**src/rtl/fetch_unit.sv**
```systemverilog
// Instruction fetch unit: owns the program counter, issues ROM reads with a
// bounded ack wait, and hands each fetched word to the control unit.
module fetch_unit #(
  parameter int unsigned ADDR_W  = 8,
  parameter int unsigned DATA_W  = 16,
  parameter int unsigned TIMEOUT = 15
) (
  input  logic              clk,
  input  logic              rst,
  input  logic              en,
  input  logic              en_pc_pulse,
  input  logic [1:0]        pc_ctrl,
  input  logic [ADDR_W-1:0] offset_addr,
  output logic [ADDR_W-1:0] rom_addr,
  output logic              rom_req,
  input  logic              rom_ack,
  input  logic [DATA_W-1:0] rom_data,
  output logic [DATA_W-1:0] ins,
  output logic              en_in,
  output logic [ADDR_W-1:0] pc,
  output logic              busy,
  output logic              err
);

  localparam int unsigned CNT_W = (TIMEOUT < 2) ? 1 : $clog2(TIMEOUT + 1);
  localparam logic [CNT_W-1:0] CNT_LAST = CNT_W'(TIMEOUT - 1);

  typedef enum logic [1:0] {
    IDLE,
    FETCH,
    VALID,
    WAIT_PC
  } state_t;

  typedef enum logic [1:0] {
    PC_HOLD = 2'b00,
    PC_INC  = 2'b01,
    PC_JMP  = 2'b10,
    PC_REL  = 2'b11
  } pc_sel_t;

  state_t            state;
  logic [CNT_W-1:0]  wait_cnt;
  logic [ADDR_W-1:0] pc_next;

  assign rom_addr = pc;

  // Relative branches add the offset modulo 2^ADDR_W, which is the same as a
  // signed add of a two's-complement offset.
  always_comb begin
    pc_next = pc;
    case (pc_sel_t'(pc_ctrl))
      PC_HOLD: pc_next = pc;
      PC_INC:  pc_next = pc + ADDR_W'(1);
      PC_JMP:  pc_next = offset_addr;
      PC_REL:  pc_next = pc + offset_addr;
      default: pc_next = pc;
    endcase
  end

  always_ff @(posedge clk) begin
    if (rst) begin
      state    <= IDLE;
      pc       <= '0;
      ins      <= '0;
      en_in    <= 1'b0;
      rom_req  <= 1'b0;
      busy     <= 1'b0;
      err      <= 1'b0;
      wait_cnt <= '0;
    end else begin
      case (state)
        IDLE: begin
          en_in <= 1'b0;
          if (en) begin
            state    <= FETCH;
            rom_req  <= 1'b1;
            busy     <= 1'b1;
            wait_cnt <= '0;
          end
        end

        // An ack in the last allowed cycle wins over the timeout.
        FETCH: begin
          if (rom_ack) begin
            ins     <= rom_data;
            en_in   <= 1'b1;
            rom_req <= 1'b0;
            state   <= VALID;
          end else if (wait_cnt == CNT_LAST) begin
            wait_cnt <= wait_cnt + CNT_W'(1);
            err      <= 1'b1;
            rom_req  <= 1'b0;
            busy     <= 1'b0;
            state    <= IDLE;
          end else begin
            wait_cnt <= wait_cnt + CNT_W'(1);
          end
        end

        VALID: begin
          en_in <= 1'b0;
          state <= WAIT_PC;
        end

        WAIT_PC: begin
          if (en_pc_pulse) begin
            pc <= pc_next;
            if (en) begin
              state    <= FETCH;
              rom_req  <= 1'b1;
              wait_cnt <= '0;
            end else begin
              state <= IDLE;
              busy  <= 1'b0;
            end
          end
        end

        default: begin
          state   <= IDLE;
          rom_req <= 1'b0;
          en_in   <= 1'b0;
          busy    <= 1'b0;
        end
      endcase
    end
  end

endmodule

```
**config.mk**
```make
export PLATFORM = ihp-sg13g2
export DESIGN_NAME = fetch_unit
export DESIGN_NICKNAME = d
export VERILOG_FILES = /design/src/rtl/fetch_unit.sv
export SDC_FILE = /design/constraint.sdc
export NUM_CORES = 1
export LEC_CHECK = 0
export BUFFER_PORTS_ARGS = -buffer_cell sg13g2_buf_2
export CELL_PAD_IN_SITES_DETAIL_PLACEMENT = 1
export CELL_PAD_IN_SITES_GLOBAL_PLACEMENT = 2
export CORE_MARGIN = 20
export CORE_UTILIZATION = 35
export DETAILED_ROUTE_END_ITERATION = 8
export HOLD_SLACK_MARGIN = 0.05
export PLACE_DENSITY = 0.91
export SLEW_MARGIN = 25
export SYNTH_ARGS = -nofsm -noshare
export SYNTH_HDL_FRONTEND = slang
export SYNTH_SLANG_ARGS = --single-unit
```
**constraint.sdc**
```tcl
create_clock -name clk -period 2.9 [get_ports clk]
set_input_delay 0.87 -clock clk [delete_from_list [all_inputs] [get_ports clk]]
set_output_delay 0.87 -clock clk [all_outputs]
set_load 0.02 [all_outputs]
```
======== Word level (Yosys, flattened, before mapping) ========
Cells that the tools add are included.
storage, ports and cells
  register bits after elaboration ......... 34
  output and inout bits ................... 36
  word-level logic and storage cells ...... 63
operators by class
  eq/ne operators ......................... 14
  bitwise gates (word level) .............. 2
  multiplexer cells ....................... 23
  reductions and logical operators ........ 13
  add/sub/neg operators ................... 3
operator list
  kind                                                                    number
  8-bit case mux with 3 select lines                                      1
  3-bit AND reduction                                                     5
  4-bit 2-to-1 mux                                                        3
  2-bit inequality test (second input constant)                           6
  4-bit case mux with 3 select lines                                      1
  1-bit 2-to-1 mux                                                        10
  8-bit by 1-bit adder with 8-bit output (second input constant)          1
  8-bit adder                                                             1
  2-bit equality test (second input constant)                             4
  2-bit 2-to-1 mux                                                        4
  2-bit case mux with 4 select lines                                      1
  1-bit case mux with 3 select lines                                      2
  6-bit AND reduction                                                     1
  4-bit by 1-bit adder with 4-bit output (second input constant)          1
  2-bit by 1-bit equality test with 1-bit output (second input constant)  2
  4-bit equality test (second input constant)                             1
  2-bit logical NOT                                                       2
  2-bit AND reduction                                                     2
  3-bit inequality test (second input constant)                           1
  3-bit nonzero test                                                      1
  1-bit NOT                                                               2
  1-bit case mux with 2 select lines                                      1
  2-bit nonzero test                                                      1
  2-bit OR reduction                                                      1

======== Depth between registers and ports, before layout ========
Gate-level depths: netlist of run 1.
  depth after elaboration ................. 4
  mapped depth ............................ 9

======== Least setup slack after synthesis of run 1 ========
Ideal clock, no wire load.
  path kind ............................... input -> register
  start point ............................. input pc_ctrl[0]
  end point ............................... register pc[3]
  cell stages on the path ................. 8
  setup time .............................. 0.119 ns
  arrival time ............................ 1.840 ns
  data required time ...................... 2.781 ns
  setup slack ............................. 0.942 ns
  cells stage by stage .................... nor2b_1 buf_4 o21ai_1 nand3_1 and2_1 a221oi_1 mux2_1 nand3_1
on the way
  word-level cells in the longest chain between the ends .. 3
ends and longest elaborated chain
  item                                                                        line  RTL
  start, declared                                                             12    input logic [1:0] pc_ctrl,
  branches (longest 3 deep; another with 8-bit case mux with 3 select lines)  --
  end signal, assigned                                                        108   pc <= pc_next;
  end, declared                                                               20    output logic [ADDR_W-1:0] pc,
Several ways; the timed one is not identified.
A chain may end at the register's enable or synchronous reset.

======== Final worst setup path of run 1 ========
  start point ............................. input pc_ctrl[1]
  end point ............................... register pc[7]
The elaborated chain is that of the path after synthesis.

==> flow_summary.json, run 1 <==
{
  "drv_fanout": 0,
  "antenna_found_initial": 0,
  "required_ps": 3010,
  "arrival_ps": 2240,
  "drive_above_1_share": 0.184,
  "crit_slowest_cell": "nor2b_1",
  "p_per_area_nw_per_um2": 200,
  "htreeDepth": 3,
  "total_power_mw": 1.01,
  "hold_path_depth": 2,
  "synth_simple_gate_area_share": 0.287,
  "synth-seq-area-share": 0.408,
  "finalMaxSlewViolations": 0,
  "status": "finished clean",
  "tightestPinTransition_ps": 352,
  "synth_comb_area_leader": "simple AND/OR/NAND/NOR gates",
  "clkSlewWorstSetupHoldPaths_ps": 40,
  "synth_compound_area_frac": 0.202,
  "first_pass_iters": 4,
  "drc": 0,
  "fin_skew_ps": 4.46,
  "synthCells": 303,
  "place_area_um2": 4890,
  "ys_seq_elements": 34,
  "worstRegToRegCells": 8,
  "wirelength_mm": 9.77,
  "synthMuxAreaShare": 0.00444,
  "synth.distinct_cells": 28,
  "path_cells": "buf_2 > buf_1 > nor2b_1 > buf_1 > a21o_1 > and3_1 > nand3_1 > a221oi_1 > xnor2_1 > a21o_1",
  "hold_path_class": "flip-flop to flip-flop",
  "stdcell_area_um2": 5050,
  "vias_per_cell": 5.45,
  "dieHeight_um": 148,
  "dp_hpwl_mm": 7.99,
  "regToRegSetupSlack_ps": 1300,
  "overflow": 0,
  "ir_worst_vdd_mv": 3.45,
  "endpoint_kind": "flip-flop",
  "synthToLayoutAreaGrowth_pct": 23.6,
  "grt_first_pass_wirelength_mm": 15.5,
  "drt-metal2-wl_mm": 5.54,
  "pwr-share-seq": 0.656,
  "cellInternalPower_mw": 0.818,
  "ant_nets": 0,
  "slew_headroom": 0.860,
  "grt_util_all_layers": 0.0624,
  "fmax_mhz": 469,
  "place.gp.congestion": 0.532,
  "fin_nets": 440,
  "power_switching_share": 0.192,
  "fin_crit_ps": 2130,
  "grt_pass1_vias": 2434,
  "setup_viol": 0,
  "initial_utilization": 0.372,
  "core_um2": 11000,
  "cts_buffer_depth": 2,
  "cts_hold_buf": 0,
  "chipWidth_um": 148,
  "comb_power_share": 0.110,
  "leakagePower_nw": 347,
  "ctsResizeCount": 0,
  "postLayoutSetupSlackWorst_ps": 769,
  "wl_metal3_mm": 4.11,
  "cts-buffers-inserted": 9,
  "cts_setup_buffers": 0,
  "dp_slack_ps": 534,
  "layout_commonest_cell": "buf_2",
  "ys_warn_count": 1,
  "rsz0062_at_grt": "no",
  "fillCellCount": 843,
  "vias": 2249,
  "port_buffers": 66,
  "wl_metal4_um": 120,
  "die-area_um2": 21900,
  "fin_tns_setup_ps": 0,
  "final_cell_mix": "buf_2 (66), nand2_1 (54), a21oi_1 (36), dfrbpq_1 (34), tiehi (34)",
  "report.final.hold_viol_count": 0,
  "insertion_delay_ps": 220,
  "crit_fanout": 8,
  "initialDrtViolationCount": 127,
  "syn-cell-area_um2": 4090,
  "grt_max_degree": 9,
  "cts_tree": "done",
  "p_switching_mw": 0.194,
  "taps": 0,
  "cts_sinks": 34,
  "min_period_over_period": 0.735,
  "utilization": 0.460,
  "syn_avg_cell_area_um2": 13.5,
  "power_frac_clock": 0.233,
  "startpoint_type": "input port",
  "drv_cap": 0,
  "diodes": 0,
  "ios": 67,
  "cts-root-buf": "buf_4",
  "worstSetupPathType": "input port to flip-flop",
  "slowest_delay_ps": 250,
  "wire_per_inst_um": 23.7,
  "placementRows": 27,
  "synth-xor-area-share": 0.0320
}
==> through the flow <==
| stage | hold WS (ps) | cells |
|---|---|---|
| final | 292 | 413 |
| after global routing | 314 | 413 |
| after CTS | 296 | 413 |
| after detailed placement | 285 | 398 |
| after global placement | 282 | 398 |
| after floorplan | 264 | 336 |
==> power groups by stage <==
stage          Sequential, mW  Combinational (mW)  Clock [mW]
6_report                0.664               0.112       0.236
5_1_grt                 0.665               0.126       0.267
4_1_cts                 0.664               0.113       0.246
3_5_place_dp            0.672               0.112           0
3_3_place_gp            0.672               0.111           0
2_1_floorplan           0.677              0.0586           0
==> critical path: cells and delay by family <==
family / cells / cell delay (ps)
compound gates: 3 / 390
buf+inv: 3 / 370
simple gates: 3 / 500
xor+xnor: 1 / 120
==> final cells by class <==
cell class	count	area [µm²]	area share
Inverter	14	76.2	0.0151
Multi-Input combinational cell	229	2150	0.425
Clock inverter	6	32.7	0.00647
Sequential cell	34	1670	0.330
Clock buffer	9	131	0.0259
Tie cell	34	247	0.0489
Timing Repair Buffer	87	751	0.149
==> state kept, by name, indices dropped and copies added (netlist names) <==
signal / count
ins: 16
pc: 8
wait_cnt: 4
state: 2
busy: 1
en_in: 1
err: 1
rom_req: 1
==> Yosys cell counts <==
| cell | count | area share |
|---|---|---|
| a21o_1 | 13 | 0.040 |
| tiehi | 1 | 0.0018 |
| buf_4 | 1 | 0.0036 |
| nor4_1 | 1 | 0.0027 |
| a221oi_1 | 5 | 0.018 |
| xnor2_1 | 7 | 0.025 |
| a22oi_1 | 9 | 0.024 |
| and3_1 | 5 | 0.016 |
| inv_1 | 14 | 0.019 |
| and2_1 | 8 | 0.018 |
| xor2_1 | 2 | 0.0071 |
| buf_1 | 23 | 0.041 |
| and4_1 | 1 | 0.0036 |
| nand2_1 | 54 | 0.096 |
| or2_1 | 3 | 0.0067 |
| nand2b_1 | 4 | 0.0089 |
| o21ai_1 | 18 | 0.040 |
| nor3_1 | 9 | 0.020 |
| nand3b_1 | 1 | 0.0031 |
| nand3_1 | 26 | 0.058 |
| nor4_2 | 1 | 0.0053 |
| buf_2 | 1 | 0.0022 |
| nor2_1 | 18 | 0.032 |
| dfrbpq_1 | 34 | 0.41 |
| a21oi_1 | 36 | 0.080 |
| nor2b_1 | 2 | 0.0044 |
| mux2_1 | 1 | 0.0044 |
| nand4_1 | 5 | 0.013 |
==> final timing paths <==
path / from / endpoint
hold reg to reg: wait_cnt[0]$_SDFFE_PP0P_ / wait_cnt[0]$_SDFFE_PP0P_
hold / removal: wait_cnt[0]$_SDFFE_PP0P_ / wait_cnt[0]$_SDFFE_PP0P_
setup / recovery: pc_ctrl[1] / pc[7]$_SDFFE_PP0P_
setup reg to reg: pc[4]$_SDFFE_PP0P_ / pc[7]$_SDFFE_PP0P_
==> metal layers <==
| layer | part of all wire | global-route usage |
|---|---|---|
| Metal5 | 0 | 0 |
| Metal4 | 0.012 | 0 |
| Metal3 | 0.42 | 0.0941 |
| Metal2 | 0.57 | 0.164 |
==> cell families (layout without fill, tap and decap cells) <==
kind of cell / after synthesis / count (layout)
AND/OR/NAND/NOR: 138 / 138
AO/OA/AOI/OAI: 81 / 81
buffers and inverters: 39 / 116
flip-flops: 34 / 34
XOR/XNOR: 9 / 9
other: 1 / 34
multiplexers: 1 / 1
No activity file was read; power rests on OpenSTA's default activity.
==> run 2: changes to the inputs <==
CORE_UTILIZATION = 33   (was 35)
PLACE_DENSITY = 0.86   (was 0.91)
clock period = 2 ns   (was 2.9 ns; I/O delays follow)
==> run 2 against run 1 <==
First-iteration DRC count grew 3.9%. Global-route usage decreased by 0.14 points. Cell count increased by 0.97%. Total power up 46%. Sequential share of layout area decreased by 0.22 points. Combinational power up 47%. Utilization fell by 2.7 points. Die area increased by 4.4%. Cell area up 0.68%. Via count is 2.8% higher. Critical path depth fell by 2.
==> flow_summary.json, run 2 (same netlist as run 1, synthesis figures left out) <==
{
  "synthToLayoutAreaGrowth_pct": 24.4,
  "dp_hpwl_mm": 8.26,
  "placed_cells": 402,
  "slew_headroom": 0.834,
  "tightestPinTransition_ps": 417,
  "ctsResizeCount": 0,
  "cts-buffers-inserted": 9,
  "final_cell_mix": "buf_2 (69), nand2_1 (54), a21oi_1 (36), dfrbpq_1 (34), tiehi (34)",
  "crit_fanout": 6,
  "cts_hold_buf": 0,
  "endpoint_kind": "flip-flop",
  "ir_worst_vdd_mv": 4.06,
  "grt_util_all_layers": 0.0610,
  "grt_max_degree": 9,
  "leakagePower_nw": 391,
  "first_pass_iters": 4,
  "biggestRegsByFlops": "ins: 16 flops, pc: 8 flops, wait_cnt: 4 flops",
  "initial_utilization": 0.348,
  "hold_path_class": "flip-flop to flip-flop",
  "cts_buffer_depth": 2,
  "worstSetupPathType": "input port to flip-flop",
  "cts_setup_buffers": 0,
  "report.final.hold_viol_count": 0,
  "drv_fanout": 0,
  "fin_nets": 444,
  "taps": 0,
  "regMostFlops": "ins",
  "setup_viol": 0,
  "wire_per_inst_um": 24.3,
  "drc": 0,
  "core_um2": 11700,
  "clkSlewWorstSetupHoldPaths_ps": 40,
  "fin_cells": 417,
  "cts_sinks": 34,
  "initialDrtViolationCount": 132,
  "vias": 2312,
  "port_buffers": 66,
  "layout_commonest_cell": "buf_2",
  "fin_crit_ps": 1700,
  "fin_skew_ps": 3.97,
  "cts_tree": "done",
  "fin_tns_setup_ps": 0,
  "drv_cap": 0,
  "p_per_area_nw_per_um2": 291,
  "grt_pass1_vias": 2464,
  "antenna_found_initial": 0,
  "startpoint_type": "input port",
  "place.gp.congestion": 0.535,
  "drive_above_1_share": 0.189,
  "fmax_mhz": 587,
  "placementRows": 28,
  "min_period_over_period": 0.851,
  "finalMaxSlewViolations": 0,
  "wirelength_mm": 10.2,
  "ios": 67,
  "insertion_delay_ps": 230,
  "rsz0062_at_grt": "no",
  "largest_register_ffs": 16,
  "dieHeight_um": 151,
  "grt_first_pass_wirelength_mm": 16.1,
  "overflow": 0,
  "cts-root-buf": "buf_4",
  "arrival_ps": 1810,
  "required_ps": 2110,
  "chipWidth_um": 151,
  "ant_nets": 0,
  "vias_per_cell": 5.54,
  "htreeDepth": 3,
  "die-area_um2": 22900,
  "status": "finished clean",
  "diodes": 0
}
run 2: worst paths after layout:
path / startpoint / to / slack [ps] / cells after the start
setup / recovery: pc_ctrl[0] / pc[7]$_SDFFE_PP0P_ / 300 / 8
setup reg to reg: pc[0]$_SDFFE_PP0P_ / pc[3]$_SDFFE_PP0P_ / 450 / 8
hold / removal: err$_SDFFE_PP0P_ / err$_SDFFE_PP0P_ / 290 / 2
hold reg to reg: err$_SDFFE_PP0P_ / err$_SDFFE_PP0P_ / 290 / 2
run 2: layout make-up:
class,instances,area [µm²]
flip-flops and latches,34,1670
fillers,904,6650
repair buffers,91,786
clock inverters,6,32.7
inverters,14,76.2
clock buffers,9,131
multi-input cells,229,2150
tie cells,34,247
run 2: where the power goes:
group | switching (mW) | internal (mW)
logic | 0.102 | 0.0624
registers | 0.0130 | 0.951
clock network | 0.178 | 0.174
run 2: stage by stage:
stage | power [mW] | setup slack (ps) | utilization | instance area [µm²] | hold slack, ps
2_1_floorplan | 1.07 | 312 | - | 4330 | 264
3_3_place_gp | 1.14 | 122 | 0.419 | 4920 | 278
3_5_place_dp | 1.14 | 62.1 | 0.419 | 4920 | 280
4_1_cts | 1.50 | 307 | 0.433 | 5080 | 292
5_1_grt | 1.54 | 147 | 0.433 | 5080 | 309
6_report | 1.48 | 297 | 0.433 | 5080 | 289
run 2: worst max-delay path: stages:
cell	delay [ps]
buf_2	80
nor2b_1	250
a221oi_1	270
inv_1	80
a221oi_1	90
a221oi_1	190
xnor2_1	130
a21o_1	120
run 2: metal layers:
metal	GRT usage	up-vias	wire [µm]
Metal3	0.0916	20	4340
Metal5	0	-	0
Metal4	0	0	97
Metal1	-	1255	-
Metal2	0.161	1037	5720
==> run 3: changes to the inputs <==
MAX_ROUTING_LAYER = Metal4   (was default)
==> run 3 against run 2 <==
Hold slack about the same. Fmax grew 0.76%. Register-to-register slack barely moved. Sequential share of layout area is the same. Clock skew about the same. Utilization unchanged. Via count rose by 0.43%. Highest routed layer unchanged. Largest cell class unchanged. Sequential power hardly changed. First-iteration DRC count decreased by 21%.
==> flow_summary.json, run 3 (same netlist as run 1, synthesis figures left out) <==
{
  "overflow": 0,
  "grt_util_all_layers": 0.0850,
  "fin_crit_ps": 1690,
  "grt_max_degree": 9,
  "die-area_um2": 22900,
  "ios": 67,
  "layout_commonest_cell": "buf_2",
  "cts_hold_buf": 0,
  "finalMaxSlewViolations": 0,
  "biggestRegsByFlops": "ins: 16 flops, pc: 8 flops, wait_cnt: 4 flops",
  "initial_utilization": 0.348,
  "arrival_ps": 1810,
  "wire_per_inst_um": 24.4,
  "drv_cap": 0,
  "fin_cells": 417,
  "min_period_over_period": 0.845,
  "taps": 0,
  "startpoint_type": "input port",
  "cts-buffers-inserted": 9,
  "cts_setup_buffers": 0,
  "cts-root-buf": "buf_4",
  "slew_headroom": 0.833,
  "insertion_delay_ps": 230,
  "port_buffers": 66,
  "gr-usage-metal4": 0,
  "cts_sinks": 34,
  "grt_pass1_vias": 2471,
  "total_power_mw": 1.48,
  "largest_register_ffs": 16,
  "hold_path_class": "flip-flop to flip-flop",
  "grt-busiest-layer": "Metal2",
  "rsz0062_at_grt": "no",
  "regMostFlops": "ins",
  "status": "finished clean",
  "cts_buffer_depth": 2,
  "dieHeight_um": 151,
  "metal2_usage": 0.161,
  "use_metal3": 0.0915,
  "final_cell_mix": "buf_2 (69), nand2_1 (54), a21oi_1 (36), dfrbpq_1 (34), tiehi (34)",
  "ir_worst_vdd_mv": 4.05,
  "vias": 2322,
  "core_um2": 11700,
  "dp_hpwl_mm": 8.26,
  "grt_first_pass_wirelength_mm": 16.1,
  "endpoint_kind": "flip-flop",
  "ctsResizeCount": 0,
  "first_pass_iters": 4,
  "report.final.hold_viol_count": 0,
  "drive_above_1_share": 0.189,
  "worstSetupPathType": "input port to flip-flop",
  "clkSlewWorstSetupHoldPaths_ps": 40,
  "initialDrtViolationCount": 104,
  "setup_viol": 0,
  "drv_fanout": 0,
  "cts_tree": "done",
  "fmax_mhz": 592,
  "p_per_area_nw_per_um2": 292,
  "crit_fanout": 6,
  "fin_tns_setup_ps": 0,
  "antenna_found_initial": 0,
  "drc": 0,
  "chipWidth_um": 151,
  "wirelength_mm": 10.2,
  "leakagePower_nw": 391,
  "place.gp.congestion": 0.664,
  "diodes": 0,
  "placementRows": 28,
  "vias_per_cell": 5.57,
  "required_ps": 2110,
  "fin_skew_ps": 4.44,
  "tightestPinTransition_ps": 420,
  "htreeDepth": 3,
  "synthToLayoutAreaGrowth_pct": 24.4,
  "fin_nets": 444,
  "placed_cells": 402,
  "ant_nets": 0
}
## run 3: cell counts in the layout (fill, tap and decap cells not counted)
No cell type changed its count.
## run 3: layer usage
layer	wire length, µm	up-vias
Metal3	4330	14
Metal2	5800	1051
Metal1	-	1257
Metal4	59	0
Metal5	0	-
## run 3: final timing paths
kind	from	to	slack, ps	cells past startpoint
worst max-delay path	pc_ctrl[0]	pc[6]$_SDFFE_PP0P_	310	8
worst min-delay path	err$_SDFFE_PP0P_	err$_SDFFE_PP0P_	290	2
worst min register to register	err$_SDFFE_PP0P_	err$_SDFFE_PP0P_	290	2
worst max register to register	pc[0]$_SDFFE_PP0P_	pc[3]$_SDFFE_PP0P_	460	8
## run 3: worst max-delay path, cell delays in order
cell	delay, ps
buf_2	80
nor2b_1	240
a221oi_1	260
and2_1	150
a221oi_1	140
a22oi_1	90
xnor2_1	120
a21o_1	120
## run 3: report_power, final
group	switching, mW	internal (mW)	total (mW)
logic	0.103	0.0624	0.165
registers	0.0132	0.951	0.964
clock network	0.180	0.174	0.354
## run 3: area by class of cell
type | instances | area (µm²)
multi-input combinational | 229 | 2150
timing repair buffer | 91 | 786
sequential | 34 | 1670
inverter | 14 | 76.2
tie | 34 | 247
fill | 904 | 6650
clock buffer | 9 | 131
clock inverter | 6 | 32.7
## run 3: stage by stage
stage                util  setup WS, ps  area [µm²]  hold WS (ps)
floorplan               -           312        4330           264
global placement    0.419           122        4920           278
global route        0.433           147        5080           309
detailed placement  0.419          62.1        4920           280
CTS                 0.433           307        5080           292
finish              0.433           310        5080           289
